==> src/rtl/chunked_add_sub_if.sv <==
// Request/result bundle for the chunked adder/subtractor.
// The master side launches operations; the slave side reports results and flags.
interface chunked_add_sub_if #(
    parameter int WIDTH = 32
);
    logic             START;
    logic             SnA;
    logic [WIDTH-1:0] A;
    logic [WIDTH-1:0] B;
    logic             BUSY;
    logic             DONE;
    logic [WIDTH-1:0] Y;
    logic             CO;
    logic             OV;
    logic             ZERO;

    modport master (
        output START, SnA, A, B,
        input  BUSY, DONE, Y, CO, OV, ZERO
    );

    modport slave (
        input  START, SnA, A, B,
        output BUSY, DONE, Y, CO, OV, ZERO
    );
endinterface

==> src/rtl/chunked_add_sub.sv <==
// Multi-cycle WIDTH-bit add/subtract, CHUNK bits per clock with a registered carry.
// Y and the flags update only on the completion edge, so partial sums never leak out.
module chunked_add_sub #(
    parameter int WIDTH = 32,
    parameter int CHUNK = 8
) (
    input  logic           CLK,
    input  logic           RST,
    chunked_add_sub_if.slave bus
);
    localparam int N  = WIDTH / CHUNK;
    localparam int CW = (N > 1) ? $clog2(N) : 1;

    typedef enum logic [1:0] {
        S_IDLE = 2'd0,
        S_RUN  = 2'd1,
        S_DONE = 2'd2
    } state_t;

    state_t           state_q, state_d;
    logic [WIDTH-1:0] a_q, a_d;
    logic [WIDTH-1:0] b_q, b_d;
    logic [WIDTH-1:0] acc_q, acc_d;
    logic [WIDTH-1:0] y_q, y_d;
    logic [CW-1:0]    cnt_q, cnt_d;
    logic             carry_q, carry_d;
    logic             co_q, co_d;
    logic             ov_q, ov_d;
    logic             zero_q, zero_d;

    logic [CHUNK-1:0] a_c, b_c;
    logic [CHUNK:0]   sum;
    logic             cin_msb;
    logic [WIDTH-1:0] acc_wr;
    logic             last;

    always_comb begin
        a_c    = '0;
        b_c    = '0;
        acc_wr = acc_q;
        for (int i = 0; i < N; i++) begin
            if (cnt_q == CW'(i)) begin
                a_c = a_q[i*CHUNK +: CHUNK];
                b_c = b_q[i*CHUNK +: CHUNK];
            end
        end
        sum     = {1'b0, a_c} + {1'b0, b_c} + {{CHUNK{1'b0}}, carry_q};
        // top bit of the last chunk is bit WIDTH-1; recover its carry-in
        cin_msb = a_c[CHUNK-1] ^ b_c[CHUNK-1] ^ sum[CHUNK-1];
        for (int i = 0; i < N; i++) begin
            if (cnt_q == CW'(i)) begin
                acc_wr[i*CHUNK +: CHUNK] = sum[CHUNK-1:0];
            end
        end
        last = (cnt_q == CW'(N - 1));
    end

    always_comb begin
        state_d = state_q;
        a_d     = a_q;
        b_d     = b_q;
        acc_d   = acc_q;
        y_d     = y_q;
        cnt_d   = cnt_q;
        carry_d = carry_q;
        co_d    = co_q;
        ov_d    = ov_q;
        zero_d  = zero_q;
        unique case (state_q)
            S_IDLE, S_DONE: begin
                state_d = S_IDLE;
                if (bus.START) begin
                    a_d     = bus.A;
                    b_d     = bus.B ^ {WIDTH{bus.SnA}};
                    carry_d = bus.SnA;
                    cnt_d   = '0;
                    state_d = S_RUN;
                end
            end
            S_RUN: begin
                acc_d   = acc_wr;
                carry_d = sum[CHUNK];
                if (last) begin
                    y_d     = acc_wr;
                    co_d    = sum[CHUNK];
                    ov_d    = cin_msb ^ sum[CHUNK];
                    zero_d  = (acc_wr == '0);
                    state_d = S_DONE;
                end else begin
                    cnt_d = cnt_q + 1'b1;
                end
            end
            default: state_d = S_IDLE;
        endcase
    end

    always_ff @(posedge CLK) begin
        if (!RST) begin
            state_q <= S_IDLE;
            a_q     <= '0;
            b_q     <= '0;
            acc_q   <= '0;
            y_q     <= '0;
            cnt_q   <= '0;
            carry_q <= 1'b0;
            co_q    <= 1'b0;
            ov_q    <= 1'b0;
            zero_q  <= 1'b1;
        end else begin
            state_q <= state_d;
            a_q     <= a_d;
            b_q     <= b_d;
            acc_q   <= acc_d;
            y_q     <= y_d;
            cnt_q   <= cnt_d;
            carry_q <= carry_d;
            co_q    <= co_d;
            ov_q    <= ov_d;
            zero_q  <= zero_d;
        end
    end

    assign bus.BUSY = (state_q == S_RUN);
    assign bus.DONE = (state_q == S_DONE);
    assign bus.Y    = y_q;
    assign bus.CO   = co_q;
    assign bus.OV   = ov_q;
    assign bus.ZERO = zero_q;
endmodule

==> src/flat_wrapper.sv <==
// flat-port wrapper written by rule: the top's interface ports become plain ports
module chunked_add_sub_flat 
#(
    parameter int WIDTH = 32,
    parameter int CHUNK = 8
)
  (CLK, RST, bus_START, bus_SnA, bus_A, bus_B, bus_BUSY, bus_DONE, bus_Y, bus_CO, bus_OV, bus_ZERO);
  chunked_add_sub_if #(.WIDTH(WIDTH)) bus_i ();
  input  logic CLK;
  input  logic RST;
  input wire logic [$bits(bus_i.START)-1:0] bus_START;
  input wire logic [$bits(bus_i.SnA)-1:0] bus_SnA;
  input wire logic [$bits(bus_i.A)-1:0] bus_A;
  input wire logic [$bits(bus_i.B)-1:0] bus_B;
  output wire logic [$bits(bus_i.BUSY)-1:0] bus_BUSY;
  output wire logic [$bits(bus_i.DONE)-1:0] bus_DONE;
  output wire logic [$bits(bus_i.Y)-1:0] bus_Y;
  output wire logic [$bits(bus_i.CO)-1:0] bus_CO;
  output wire logic [$bits(bus_i.OV)-1:0] bus_OV;
  output wire logic [$bits(bus_i.ZERO)-1:0] bus_ZERO;
  assign bus_i.START = bus_START;
  assign bus_i.SnA = bus_SnA;
  assign bus_i.A = bus_A;
  assign bus_i.B = bus_B;
  assign bus_BUSY = bus_i.BUSY;
  assign bus_DONE = bus_i.DONE;
  assign bus_Y = bus_i.Y;
  assign bus_CO = bus_i.CO;
  assign bus_OV = bus_i.OV;
  assign bus_ZERO = bus_i.ZERO;
  chunked_add_sub #(.WIDTH(WIDTH), .CHUNK(CHUNK)) u_core (.CLK(CLK), .RST(RST), .bus(bus_i));
endmodule
==> config.mk <==
export PLATFORM = ihp-sg13g2
export DESIGN_NAME = chunked_add_sub_flat
export DESIGN_NICKNAME = d
export VERILOG_FILES = /design/src/rtl/chunked_add_sub_if.sv /design/src/rtl/chunked_add_sub.sv /design/src/flat_wrapper.sv
export SDC_FILE = /design/constraint.sdc
export NUM_CORES = 1
export LEC_CHECK = 0
export ABC_AREA = 0
export BUFFER_PORTS_ARGS = -buffer_cell sg13g2_buf_2
export CORE_ASPECT_RATIO = 1.1
export CORE_MARGIN = 30
export CORE_UTILIZATION = 62
export CTS_CLUSTER_DIAMETER = 120
export DETAILED_ROUTE_END_ITERATION = 6
export PLACE_DENSITY = 0.95
export SYNTH_ARGS = -nofsm -noshare
export SYNTH_HDL_FRONTEND = slang
export SYNTH_SLANG_ARGS = --single-unit
==> constraint.sdc <==
create_clock -name CLK -period 3.5 [get_ports CLK]
set_input_delay 0.7 -clock CLK [delete_from_list [all_inputs] [get_ports CLK]]
set_output_delay 0.7 -clock CLK [all_outputs]
set_load 0.05 [all_outputs]
==> flow_summary_export.csv, run 1 <==
group,metric,value,unit
outcome,status,"finished, violations left",
outcome,violations,"max-fanout violations",
global_routing,antenna_found_initial,0,
route,drc,0,
clock_tree,path_clk_slew,0.03,ns
worst_setup_path,worstSetupStartpoint,"u_core.cnt_q[0]",
route,antenna_left,0,
timing,worst_slew_pin_slew,0.360,ns
worst_setup_path,crit_fanout,7,
worst_setup_path,worst_ep_required_time,3.76,ns
power_and_ir_drop,power.total,4400,uW
clock_tree,cts_hold_buf,0,
logic_synthesis,ys_types,33,
timing,drv_fanout,1,
cells_and_area,antenna_cells,0,
global_routing,use_metal2,27.1,%
floorplan,tap_cells,0,
clock_tree,clk_latency,0.38,ns
route,wire_per_inst,30.1,microns
floorplan,coreArea,20000,sq um
clock_tree,htree_levels,5,
route,vias,6519,
worst_hold_path,min-delay-start,"u_core.bus.Y[26]",
run,max_cap_violations,0,
logic_synthesis,yosys_warnings,1,
worst_setup_path,reg2reg_depth,10,
cells_and_area,drive_gt1_share,15.2,%
timing,final_hold_viol_count,0,
floorplan,start_util,63.1,%
worst_setup_path,cp_data_arrival_time,3.01,ns
worst_setup_path,worstPathCellList,"buf_1 -> mux4_1 -> o21ai_1 -> a221oi_1 -> o21ai_1 -> a221oi_1 -> nor4_2 -> nor3_1 -> o21ai_1 -> o21ai_1",
global_routing,metal4_usage,0.921,%
logic_synthesis,yosysTopAreaCell,"dfrbpq_1",
placed_design,io_buffer_count,104,
timing,clock.fmax,363,MHz
clock_tree,clkSinkCount,129,
timing,maxSlewHeadroom,85.7,%
floorplan,num_rows,39,
route,drt-pass1-iter-count,4,
clock_tree,root_buffer,"buf_8",
worst_setup_path,cp_num_cells,10,
worst_hold_path,min_path_type,"reg2reg",
cells_and_area,areaGrowthSynthToFinish,26.7,%
route,drt_iter0_drc,569,
floorplan,die_w,196,microns
worst_setup_path,endpoint_kind,"flip-flop",
cells_and_area,layout.nets,1103,
logic_synthesis,syn_area,12600,sq um
logic_synthesis,synthTopCellsByCount,"dfrbpq_1, nor2_1, a21oi_1, nand2_1, buf_1",
global_routing,grt_use_total,10.1,%
clock_tree,cts_resized,0,
floorplan,io_pins,105,
worst_setup_path,slowest_delay,0.37,ns
worst_hold_path,min_to,"u_core.bus.Y[26]",
clock_tree,cts_tree,"done",
logic_synthesis,synth_cells,745,
logic_synthesis,synth_top_area_share,50.0,%
worst_setup_path,criticalPathCategory,"reg2reg",
power_and_ir_drop,leakage,0.378,uW
logic_synthesis,synth_comb_area_leader,"simple AND/OR/NAND/NOR gates",
worst_setup_path,rr_startpoint,"u_core.cnt_q[0]",
logic_synthesis,ys.flop_type,"dfrbpq_1",
timing,period_share,78.7,%
logic_synthesis,synth-simple-area-share,20.1,%
worst_setup_path,critPathLaunchType,"flip-flop",
worst_setup_path,cp_slowest_cell,"mux4_1",
timing,setup_tns,0,ns
timing,worst_clock_skew,0.0189,ns
worst_setup_path,critPathTopFamily,"compound AO/OA/AOI/OAI gates",
route,vias_per_cell,6.30,
clock_tree,postCtsSetupBuffers,0,
logic_synthesis,yosys.cell_count.top_type,"dfrbpq_1",
timing,rsz0062_at_grt,"false",
floorplan,die_area,41100,sq um
timing,setup_violations,0,
worst_setup_path,ff2ff_setup_slack,0.74,ns
placed_design,place_hpwl,21.7,mm
power_and_ir_drop,peakVddDrop,6.57,mV
worst_hold_path,hold-path-cell-count,2,
placed_design,place_congestion,0.533,
floorplan,fp.dieH,210,microns
global_routing,grt_pass1_wl,47.1,mm
clock_tree,numCtsBuffers,49,
global_routing,first_global_vias,6290,
logic_synthesis,avgSynthCellArea,17.0,sq um
global_routing,metal3_usage,13.9,%
worst_setup_path,path_common_cell,"o21ai_1",
placed_design,place_ws,1.04,ns
worst_setup_path,cp.buffers_inverters,1,
logic_synthesis,ys_top_cells_by_area,"dfrbpq_1, a21oi_1, nor2_1",
logic_synthesis,synth-xor-area-share,5.05,%
global_routing,grt-ovfl-total,0,
global_routing,top_usage_layer,"Metal2",
timing,setup_slack,0.744,ns
timing,period_needed,2.76,ns
logic_synthesis,yosys-mux-area-fraction,9.99,%
logic_synthesis,seq_area_frac_synth,50.0,%
power_and_ir_drop,power_density,275,nW/um^2
timing,fin_hold_ws,0.289,ns
route,drt-total-wl,31.2,mm
worst_setup_path,r2r-end,"u_core.bus.ZERO",
logic_synthesis,synth-seq-cells,129,
global_routing,grt_max_degree,17,
timing,slew_violations,0,
clock_tree,cts_buffer_depth,3,
logic_synthesis,synth_compound_gate_area_share,10.6,%
-- registers in the layout, indices dropped and copies added, names as in the netlist --
name / flops
u_core.b_q: 32
u_core.bus.OV: 1
u_core.bus.Y: 32
u_core.bus.CO: 1
u_core.carry_q: 1
u_core.bus.ZERO: 1
u_core.acc_q: 25
u_core.a_q: 32
u_core.cnt_q: 2
u_core.state_q: 2
-- cells in the final DEF, fill, tap and decap left out, types with 3 or more instances in the layout --
| cell | Yosys | final |
|---|---|---|
| nand2_1 | 79 | 79 |
| a22oi_1 | 3 | 3 |
| buf_1 | 51 | 60 |
| nand3b_1 | 3 | 3 |
| nor3_1 | 7 | 7 |
| inv_1 | 16 | 17 |
| xnor2_1 | 41 | 41 |
| nor2_1 | 105 | 105 |
| buf_16 | 1 | 16 |
| o21ai_1 | 32 | 32 |
| or2_1 | 9 | 9 |
| a21oi_1 | 99 | 99 |
| buf_8 | 1 | 33 |
| nor2b_1 | 15 | 15 |
| a21o_1 | 5 | 5 |
| or3_1 | 7 | 7 |
| nand2b_1 | 9 | 9 |
| nor4_1 | 5 | 5 |
| mux4_1 | 16 | 16 |
| tiehi | 1 | 129 |
| and2_1 | 43 | 43 |
| nand4_1 | 3 | 3 |
| mux2_1 | 36 | 36 |
| dfrbpq_1 | 129 | 129 |
| xor2_1 | 3 | 3 |
| nand3_1 | 13 | 13 |
| buf_2 | 1 | 105 |
| a221oi_1 | 4 | 4 |
-- layout make-up --
| type | count | area [sq um] |
|---|---|---|
| multi-input combinational | 545 | 5780 |
| timing repair buffer | 165 | 1390 |
| tie | 129 | 936 |
| clock inverter | 1 | 5.44 |
| fill | 727 | 4010 |
| inverter | 16 | 87.1 |
| sequential | 129 | 6320 |
| clock buffer | 49 | 1500 |
-- metrics by stage --
| stage | cell area (sq um) | cells | util, % |
|---|---|---|---|
| after global placement | 14500 | 984 | 72.5 |
| after floorplan | 13600 | 873 | - |
| after global routing | 16000 | 1034 | 80.0 |
| after detailed placement | 14500 | 984 | 72.5 |
| after CTS | 16000 | 1034 | 80.0 |
| final | 16000 | 1034 | 80.0 |
-- cells by family after synthesis --
kind of cell	Yosys count
and+or+nand+nor	306
AOI/OAI and AO/OA	143
DFF	129
buffers and inverters	70
muxes	52
xor gates and xnor gates	44
other	1
-- report_power, final --
part	internal (uW)	total, uW	switching [uW]
combinational	161	374	213
sequential	2070	2110	35.0
clock	1350	1920	570
total	3590	4400	818
-- how the worst max path moves through the flow --
stage	end	slack (ns)
6_report	u_core.bus.ZERO	0.74
5_1_grt	u_core.bus.ZERO	0.68
4_1_cts	u_core.bus.ZERO	0.79
3_5_place_dp	u_core.bus.ZERO	1.04
3_3_place_gp	u_core.bus.ZERO	1.17
2_1_floorplan	u_core.bus.ZERO	1.68
-- routing by layer --
layer	wire, microns	vias to the layer above	share of wire (%)
Metal1	-	3084	-
Metal2	16200	2989	52
Metal3	12100	442	39
Metal4	2780	4	8.9
Metal5	12	-	0.039
-- tightest hold or removal path: stages (launching register included) --
cell,delay [ns]
dfrbpq_1,0.17
inv_1,0.03
a21oi_1,0.05
Power figures use the tool's default switching activity.
==> run 2: changes to the inputs <==
--- a/config.mk
+++ b/config.mk
@@ -5,14 +5,14 @@
 export SDC_FILE = /design/constraint.sdc
 export NUM_CORES = 1
 export LEC_CHECK = 0
-export ABC_AREA = 0
+export ABC_AREA = 1
 export BUFFER_PORTS_ARGS = -buffer_cell sg13g2_buf_2
 export CORE_ASPECT_RATIO = 1.1
 export CORE_MARGIN = 30
-export CORE_UTILIZATION = 62
+export CORE_UTILIZATION = 57
 export CTS_CLUSTER_DIAMETER = 120
 export DETAILED_ROUTE_END_ITERATION = 6
-export PLACE_DENSITY = 0.95
+export PLACE_DENSITY = 0.91
 export SYNTH_ARGS = -nofsm -noshare
 export SYNTH_HDL_FRONTEND = slang
 export SYNTH_SLANG_ARGS = --single-unit
==> constraint.sdc (replaced) <==
create_clock -name CLK -period 2.65 [get_ports CLK]
set_input_delay 0.53 -clock CLK [delete_from_list [all_inputs] [get_ports CLK]]
set_output_delay 0.53 -clock CLK [all_outputs]
set_load 0.05 [all_outputs]
==> flow_summary_export.csv, run 2 <==
group,metric,value,unit
outcome,status,"finished, violations left",
outcome,violations,"max-fanout violations",
placed_design,place_congestion,0.547,
logic_synthesis,syn_area,12400,sq um
global_routing,grt_max_degree,17,
floorplan,coreArea,21200,sq um
timing,worst_slew_pin_slew,0.361,ns
route,antenna_left,0,
clock_tree,cts_tree,"done",
global_routing,antenna_found_initial,0,
logic_synthesis,yosys-mux-area-fraction,0,%
cells_and_area,fill_cells,906,
timing,period_share,91.1,%
floorplan,fp.dieH,214,microns
placed_design,place_hpwl,21.8,mm
clock_tree,cts_hold_buf,0,
timing,rsz0062_at_grt,"false",
logic_synthesis,avgSynthCellArea,15.8,sq um
power_and_ir_drop,peakVddDrop,8.64,mV
placed_design,io_buffer_count,104,
floorplan,io_pins,105,
floorplan,tap_cells,0,
logic_synthesis,ys_top_cells_by_area,"dfrbpq_1, o21ai_1, a21oi_1",
logic_synthesis,ys.flop_type,"dfrbpq_1",
global_routing,grt-ovfl-total,0,
timing,slew_violations,0,
worst_setup_path,criticalPathCategory,"reg2reg",
clock_tree,clk_latency,0.37,ns
clock_tree,cts_buffer_depth,3,
power_and_ir_drop,leakage,0.445,uW
clock_tree,postCtsSetupBuffers,0,
worst_setup_path,rr_startpoint,"u_core.cnt_q[0]",
cells_and_area,fin_util,75.2,%
logic_synthesis,synth-simple-area-share,12.3,%
worst_setup_path,endpoint_kind,"flip-flop",
floorplan,num_rows,40,
clock_tree,root_buffer,"buf_8",
power_and_ir_drop,power.total,6010,uW
worst_hold_path,min_path_type,"reg2reg",
logic_synthesis,synthTopCellsByCount,"dfrbpq_1, o21ai_1, a21oi_1, nand2_1, inv_1",
floorplan,start_util,58.3,%
timing,setup_violations,0,
route,vias_per_cell,5.81,
logic_synthesis,synth-xor-area-share,5.17,%
floorplan,die_w,200,microns
route,wire_per_inst,25.7,microns
logic_synthesis,synth-seq-cells,135,
logic_synthesis,seq_area_frac_synth,53.5,%
route,vias,6392,
power_and_ir_drop,power_density,377,nW/um^2
cells_and_area,final_cell_mix,"dfrbpq_1, tiehi, o21ai_1",
timing,setup_tns,0,ns
cells_and_area,areaGrowthSynthToFinish,28.9,%
clock_tree,htree_levels,5,
timing,period_needed,2.41,ns
timing,drv_fanout,1,
placed_design,numPlacedInstances,1045,
cells_and_area,instances_no_fill,1101,
logic_synthesis,ys_types,26,
logic_synthesis,synth_top_area_share,53.5,%
clock_tree,path_clk_slew,0.02,ns
cells_and_area,layout.nets,1164,
logic_synthesis,yosys.cell_count.top_type,"dfrbpq_1",
worst_setup_path,critPathLaunchType,"flip-flop",
logic_synthesis,yosys_warnings,1,
worst_setup_path,cp_data_arrival_time,2.66,ns
global_routing,first_global_vias,6379,
cells_and_area,antenna_cells,0,
timing,clock.fmax,414,MHz
route,drt_iter0_drc,495,
clock_tree,cts_resized,0,
timing,maxSlewHeadroom,85.6,%
timing,worst_clock_skew,0.0110,ns
global_routing,grt_pass1_wl,42.9,mm
logic_synthesis,yosysTopAreaCell,"dfrbpq_1",
floorplan,die_area,43000,sq um
worst_hold_path,min-delay-start,"u_core.a_q[0]",
route,drc,0,
timing,final_hold_viol_count,0,
logic_synthesis,synth_compound_gate_area_share,22.2,%
worst_setup_path,worst_ep_required_time,2.90,ns
clock_tree,clkSinkCount,135,
global_routing,grt_use_total,8.85,%
route,drt-pass1-iter-count,4,
cells_and_area,drive_gt1_share,16.2,%
logic_synthesis,synth_cells,783,
worst_setup_path,crit_fanout,8,
clock_tree,numCtsBuffers,49,
logic_synthesis,synth_comb_area_leader,"compound AO/OA/AOI/OAI gates",
run,max_cap_violations,0,
worst_setup_path,worstSetupStartpoint,"u_core.cnt_q[0]",
route,drt-total-wl,28.3,mm
[run 2: changes by cell type in the layout (fill, tap and decap cells not counted), sizes merged, moves of 19 or more]
| cell | before | now |
|---|---|---|
| o21ai | 32 | 129 |
| nand2 | 79 | 102 |
| and2 | 43 | 0 |
| nor2 | 107 | 33 |
| inv | 17 | 76 |
| a21oi | 99 | 126 |
| a22oi | 3 | 35 |
| buf | 214 | 233 |
| mux2 | 36 | 0 |
[run 2: final cells by class]
cell class | instances | area (sq um) | area share [%]
clock buffer | 49 | 1500 | 9.44
multi-input combinational | 522 | 4890 | 30.7
clock inverter | 7 | 38.1 | 0.239
tie | 135 | 980 | 6.15
timing repair buffer | 184 | 1520 | 9.56
sequential | 135 | 6610 | 41.5
inverter | 69 | 388 | 2.44
[run 2: cells by family after synthesis]
group | count (synthesis)
DFF | 135
other | 1
AOI/OAI and AO/OA | 293
xor gates and xnor gates | 44
buffers and inverters | 125
and+or+nand+nor | 185
[run 2: path summary, 6_finish.rpt]
check	endpoint	slack (ns)	cells past startpoint
worst max-delay path	u_core.bus.ZERO	0.24	22
worst min-delay path	u_core.a_q[0]	0.29	2
worst max register to register	u_core.bus.ZERO	0.24	22
worst min register to register	u_core.a_q[0]	0.29	2
[run 2: through the flow]
step                instance area, sq um  setup WS, ns  hold slack, ns
finish                             15900         0.236           0.291
global route                       15900        0.0150           0.306
CTS                                15900         0.313           0.293
detailed placement                 14400         0.324           0.282
global placement                   14400         0.363           0.277
floorplan                          13300         0.778           0.266
[run 2: worst max-delay path, stage by stage, from the launching register on]
cell,delay [ns]
dfrbpq_1,0.25
buf_1,0.17
nor2_2,0.11
nand2_1,0.06
nand2_1,0.07
nor2_2,0.08
nand2_1,0.12
a21oi_2,0.11
xnor2_1,0.24
nand2_1,0.10
o21ai_1,0.14
nand3_1,0.14
nor2_1,0.08
nand3_1,0.09
nor2_1,0.07
nand3_1,0.08
nor2b_1,0.08
nand2_1,0.06
nor2_1,0.06
nand2_1,0.06
nor2_2,0.05
nand2_1,0.05
nand2_1,0.03
[run 2: metal layers]
layer / vias up / global-route usage (%) / share of wire, % / wire length [microns]
Metal1: 3245 / - / - / -
Metal2: 2848 / 23.1 / 51 / 14500
Metal3: 295 / 13.1 / 42 / 11900
Metal4: 4 / 0.289 / 6.5 / 1840
Metal5: - / 0 / 0.20 / 58
[run 2: where the power goes]
group | switching, uW | internal (uW)
Combinational | 349 | 177
Sequential | 51.3 | 2900
Clock | 730 | 1790
==> run 3: changes to the inputs <==
--- a/config.mk
+++ b/config.mk
@@ -13,6 +13,7 @@
 export CTS_CLUSTER_DIAMETER = 120
 export DETAILED_ROUTE_END_ITERATION = 6
 export PLACE_DENSITY = 0.91
+export REMOVE_ABC_BUFFERS = 1
 export SYNTH_ARGS = -nofsm -noshare
 export SYNTH_HDL_FRONTEND = slang
 export SYNTH_SLANG_ARGS = --single-unit
==> flow_summary_export.csv, run 3 (synthesis gave the netlist of run 2 again) <==
group,metric,value,unit
clock_tree,cts_buffer_depth,3,
floorplan,num_rows,40,
cells_and_area,antenna_cells,0,
worst_setup_path,worstPathCellList,"buf_1 -> nor2_2 -> buf_1 -> nand2_1 -> nand3_1 -> xor2_1 -> buf_1 -> xnor2_1 -> a21oi_1 -> nand2_1 -> nor2_1 -> nand3_1 -> nor2_1 -> nand3_1 -> nor2b_1 -> nand2_1 -> nor2_1 -> nand2_1 -> nor2_2 -> nand2_1 -> nand2_1",
floorplan,tap_cells,0,
worst_hold_path,min_path_type,"reg2reg",
global_routing,grt-ovfl-total,0,
floorplan,fp.dieH,214,microns
global_routing,grt_pass1_wl,42.9,mm
cells_and_area,layout.nets,1164,
global_routing,antenna_found_initial,0,
clock_tree,numCtsBuffers,49,
placed_design,place_congestion,0.524,
floorplan,die_w,200,microns
route,drt-pass1-iter-count,4,
floorplan,io_pins,105,
timing,drv_fanout,1,
clock_tree,path_clk_slew,0.02,ns
run,max_cap_violations,0,
cells_and_area,drive_gt1_share,16.2,%
worst_setup_path,path_common_cell,"nand2_1",
outcome,violations,"max-fanout violations",
clock_tree,htree_levels,5,
cells_and_area,areaGrowthSynthToFinish,28.9,%
floorplan,start_util,58.3,%
floorplan,die_area,43000,sq um
floorplan,coreArea,21200,sq um
timing,clock.fmax,404,MHz
timing,maxSlewHeadroom,88.4,%
worst_hold_path,min-delay-start,"u_core.a_q[7]",
route,wire_per_inst,25.3,microns
timing,period_needed,2.47,ns
worst_setup_path,worstSetupStartpoint,"u_core.cnt_q[1]",
clock_tree,root_buffer,"buf_8",
route,drt-total-wl,27.9,mm
worst_setup_path,critPathCapture,"u_core.bus.ZERO",
route,vias_per_cell,5.77,
worst_setup_path,endpoint_kind,"flip-flop",
timing,worst_clock_skew,0.00771,ns
global_routing,first_global_vias,6464,
worst_setup_path,rr_startpoint,"u_core.cnt_q[1]",
worst_setup_path,critPathLaunchType,"flip-flop",
route,antenna_left,0,
placed_design,io_buffer_count,104,
clock_tree,clkSinkCount,135,
power_and_ir_drop,leakage,0.440,uW
global_routing,grt_max_degree,17,
cells_and_area,instances_no_fill,1101,
worst_setup_path,r2r-end,"u_core.bus.ZERO",
clock_tree,cts_resized,0,
route,drt_iter0_drc,384,
worst_setup_path,worst_ep_required_time,2.90,ns
route,drc,0,
timing,worst_slew_pin_slew,0.292,ns
timing,setup_violations,0,
worst_setup_path,ff2ff_setup_slack,0.18,ns
power_and_ir_drop,peakVddDrop,10.4,mV
timing,final_hold_viol_count,0,
cells_and_area,fin_util,75.2,%
outcome,status,"finished, violations left",
route,vias,6356,
power_and_ir_drop,power_density,378,nW/um^2
placed_design,place_hpwl,21.1,mm
timing,slew_violations,0,
worst_setup_path,crit_fanout,8,
worst_setup_path,criticalPathCategory,"reg2reg",
worst_setup_path,cp_data_arrival_time,2.72,ns
timing,period_share,93.3,%
worst_setup_path,cp_slowest_cell,"dfrbpq_1",
clock_tree,clk_latency,0.37,ns
clock_tree,cts_tree,"done",
worst_setup_path,reg2reg_depth,21,
global_routing,grt_use_total,8.70,%
placed_design,numPlacedInstances,1043,
cells_and_area,final_cell_mix,"dfrbpq_1, tiehi, o21ai_1",
worst_setup_path,slowest_delay,0.24,ns
run 3: worst min path at each step:
stage                          end  depth (start not counted)  slack (ns)
finish               u_core.a_q[7]                          2        0.29
global route         u_core.a_q[7]                          2        0.30
CTS                  u_core.a_q[7]                          2        0.29
detailed placement   u_core.a_q[7]                          2        0.28
global placement    u_core.a_q[30]                          2        0.28
floorplan           u_core.a_q[16]                          2        0.26
run 3: power by group:
group          internal (uW)  switching (uW)
registers               2900            49.4
logic                    179             351
clock network           1790             745
total                   4880            1140
run 3: worst max-delay path: cells and delay by family, from the launching register on:
family	cells	cell delay, ns
and+or+nand+nor	15	1.12
buffers and inverters	3	0.46
xor gates and xnor gates	2	0.35
DFF	1	0.24
AOI/OAI and AO/OA	1	0.18
run 3: per-layer routing:
| metal | routed length, microns | global-route usage (%) | vias up | share of wire [%] |
|---|---|---|---|---|
| Metal2 | 14900 | 22.5 | 2882 | 54 |
| Metal4 | 1330 | 0.444 | 2 | 4.8 |
| Metal5 | 7 | 0 | - | 0.025 |
| Metal3 | 11600 | 12.9 | 220 | 42 |
| Metal1 | - | - | 3252 | - |
run 3: final cells by class:
type	count	area, sq um
Sequential cell	135	6610
Fill cell	917	5250
Multi-Input combinational cell	522	4890
Timing Repair Buffer	184	1520
Clock buffer	49	1500
Tie cell	135	980
Inverter	69	388
Clock inverter	7	38.1
run 3: through the flow:
stage | instance area, sq um | hold slack (ns) | TNS (ns) | setup slack, ns | total power [uW]
after floorplan | 12900 | 0.265 | -54.76 | -1.36 | 3280
after global placement | 14400 | 0.277 | 0 | 0.371 | 3450
after detailed placement | 14400 | 0.282 | 0 | 0.224 | 3480
after CTS | 15900 | 0.290 | 0 | 0.171 | 6010
after global routing | 15900 | 0.302 | -0.0456 | -0.0284 | 6190
final | 15900 | 0.288 | 0 | 0.177 | 6020
run 3: repair_timing:
action,in CTS,in global routing
setup buffers,0,2
endpoints found under the setup margin,0,3
hold buffers,0,0
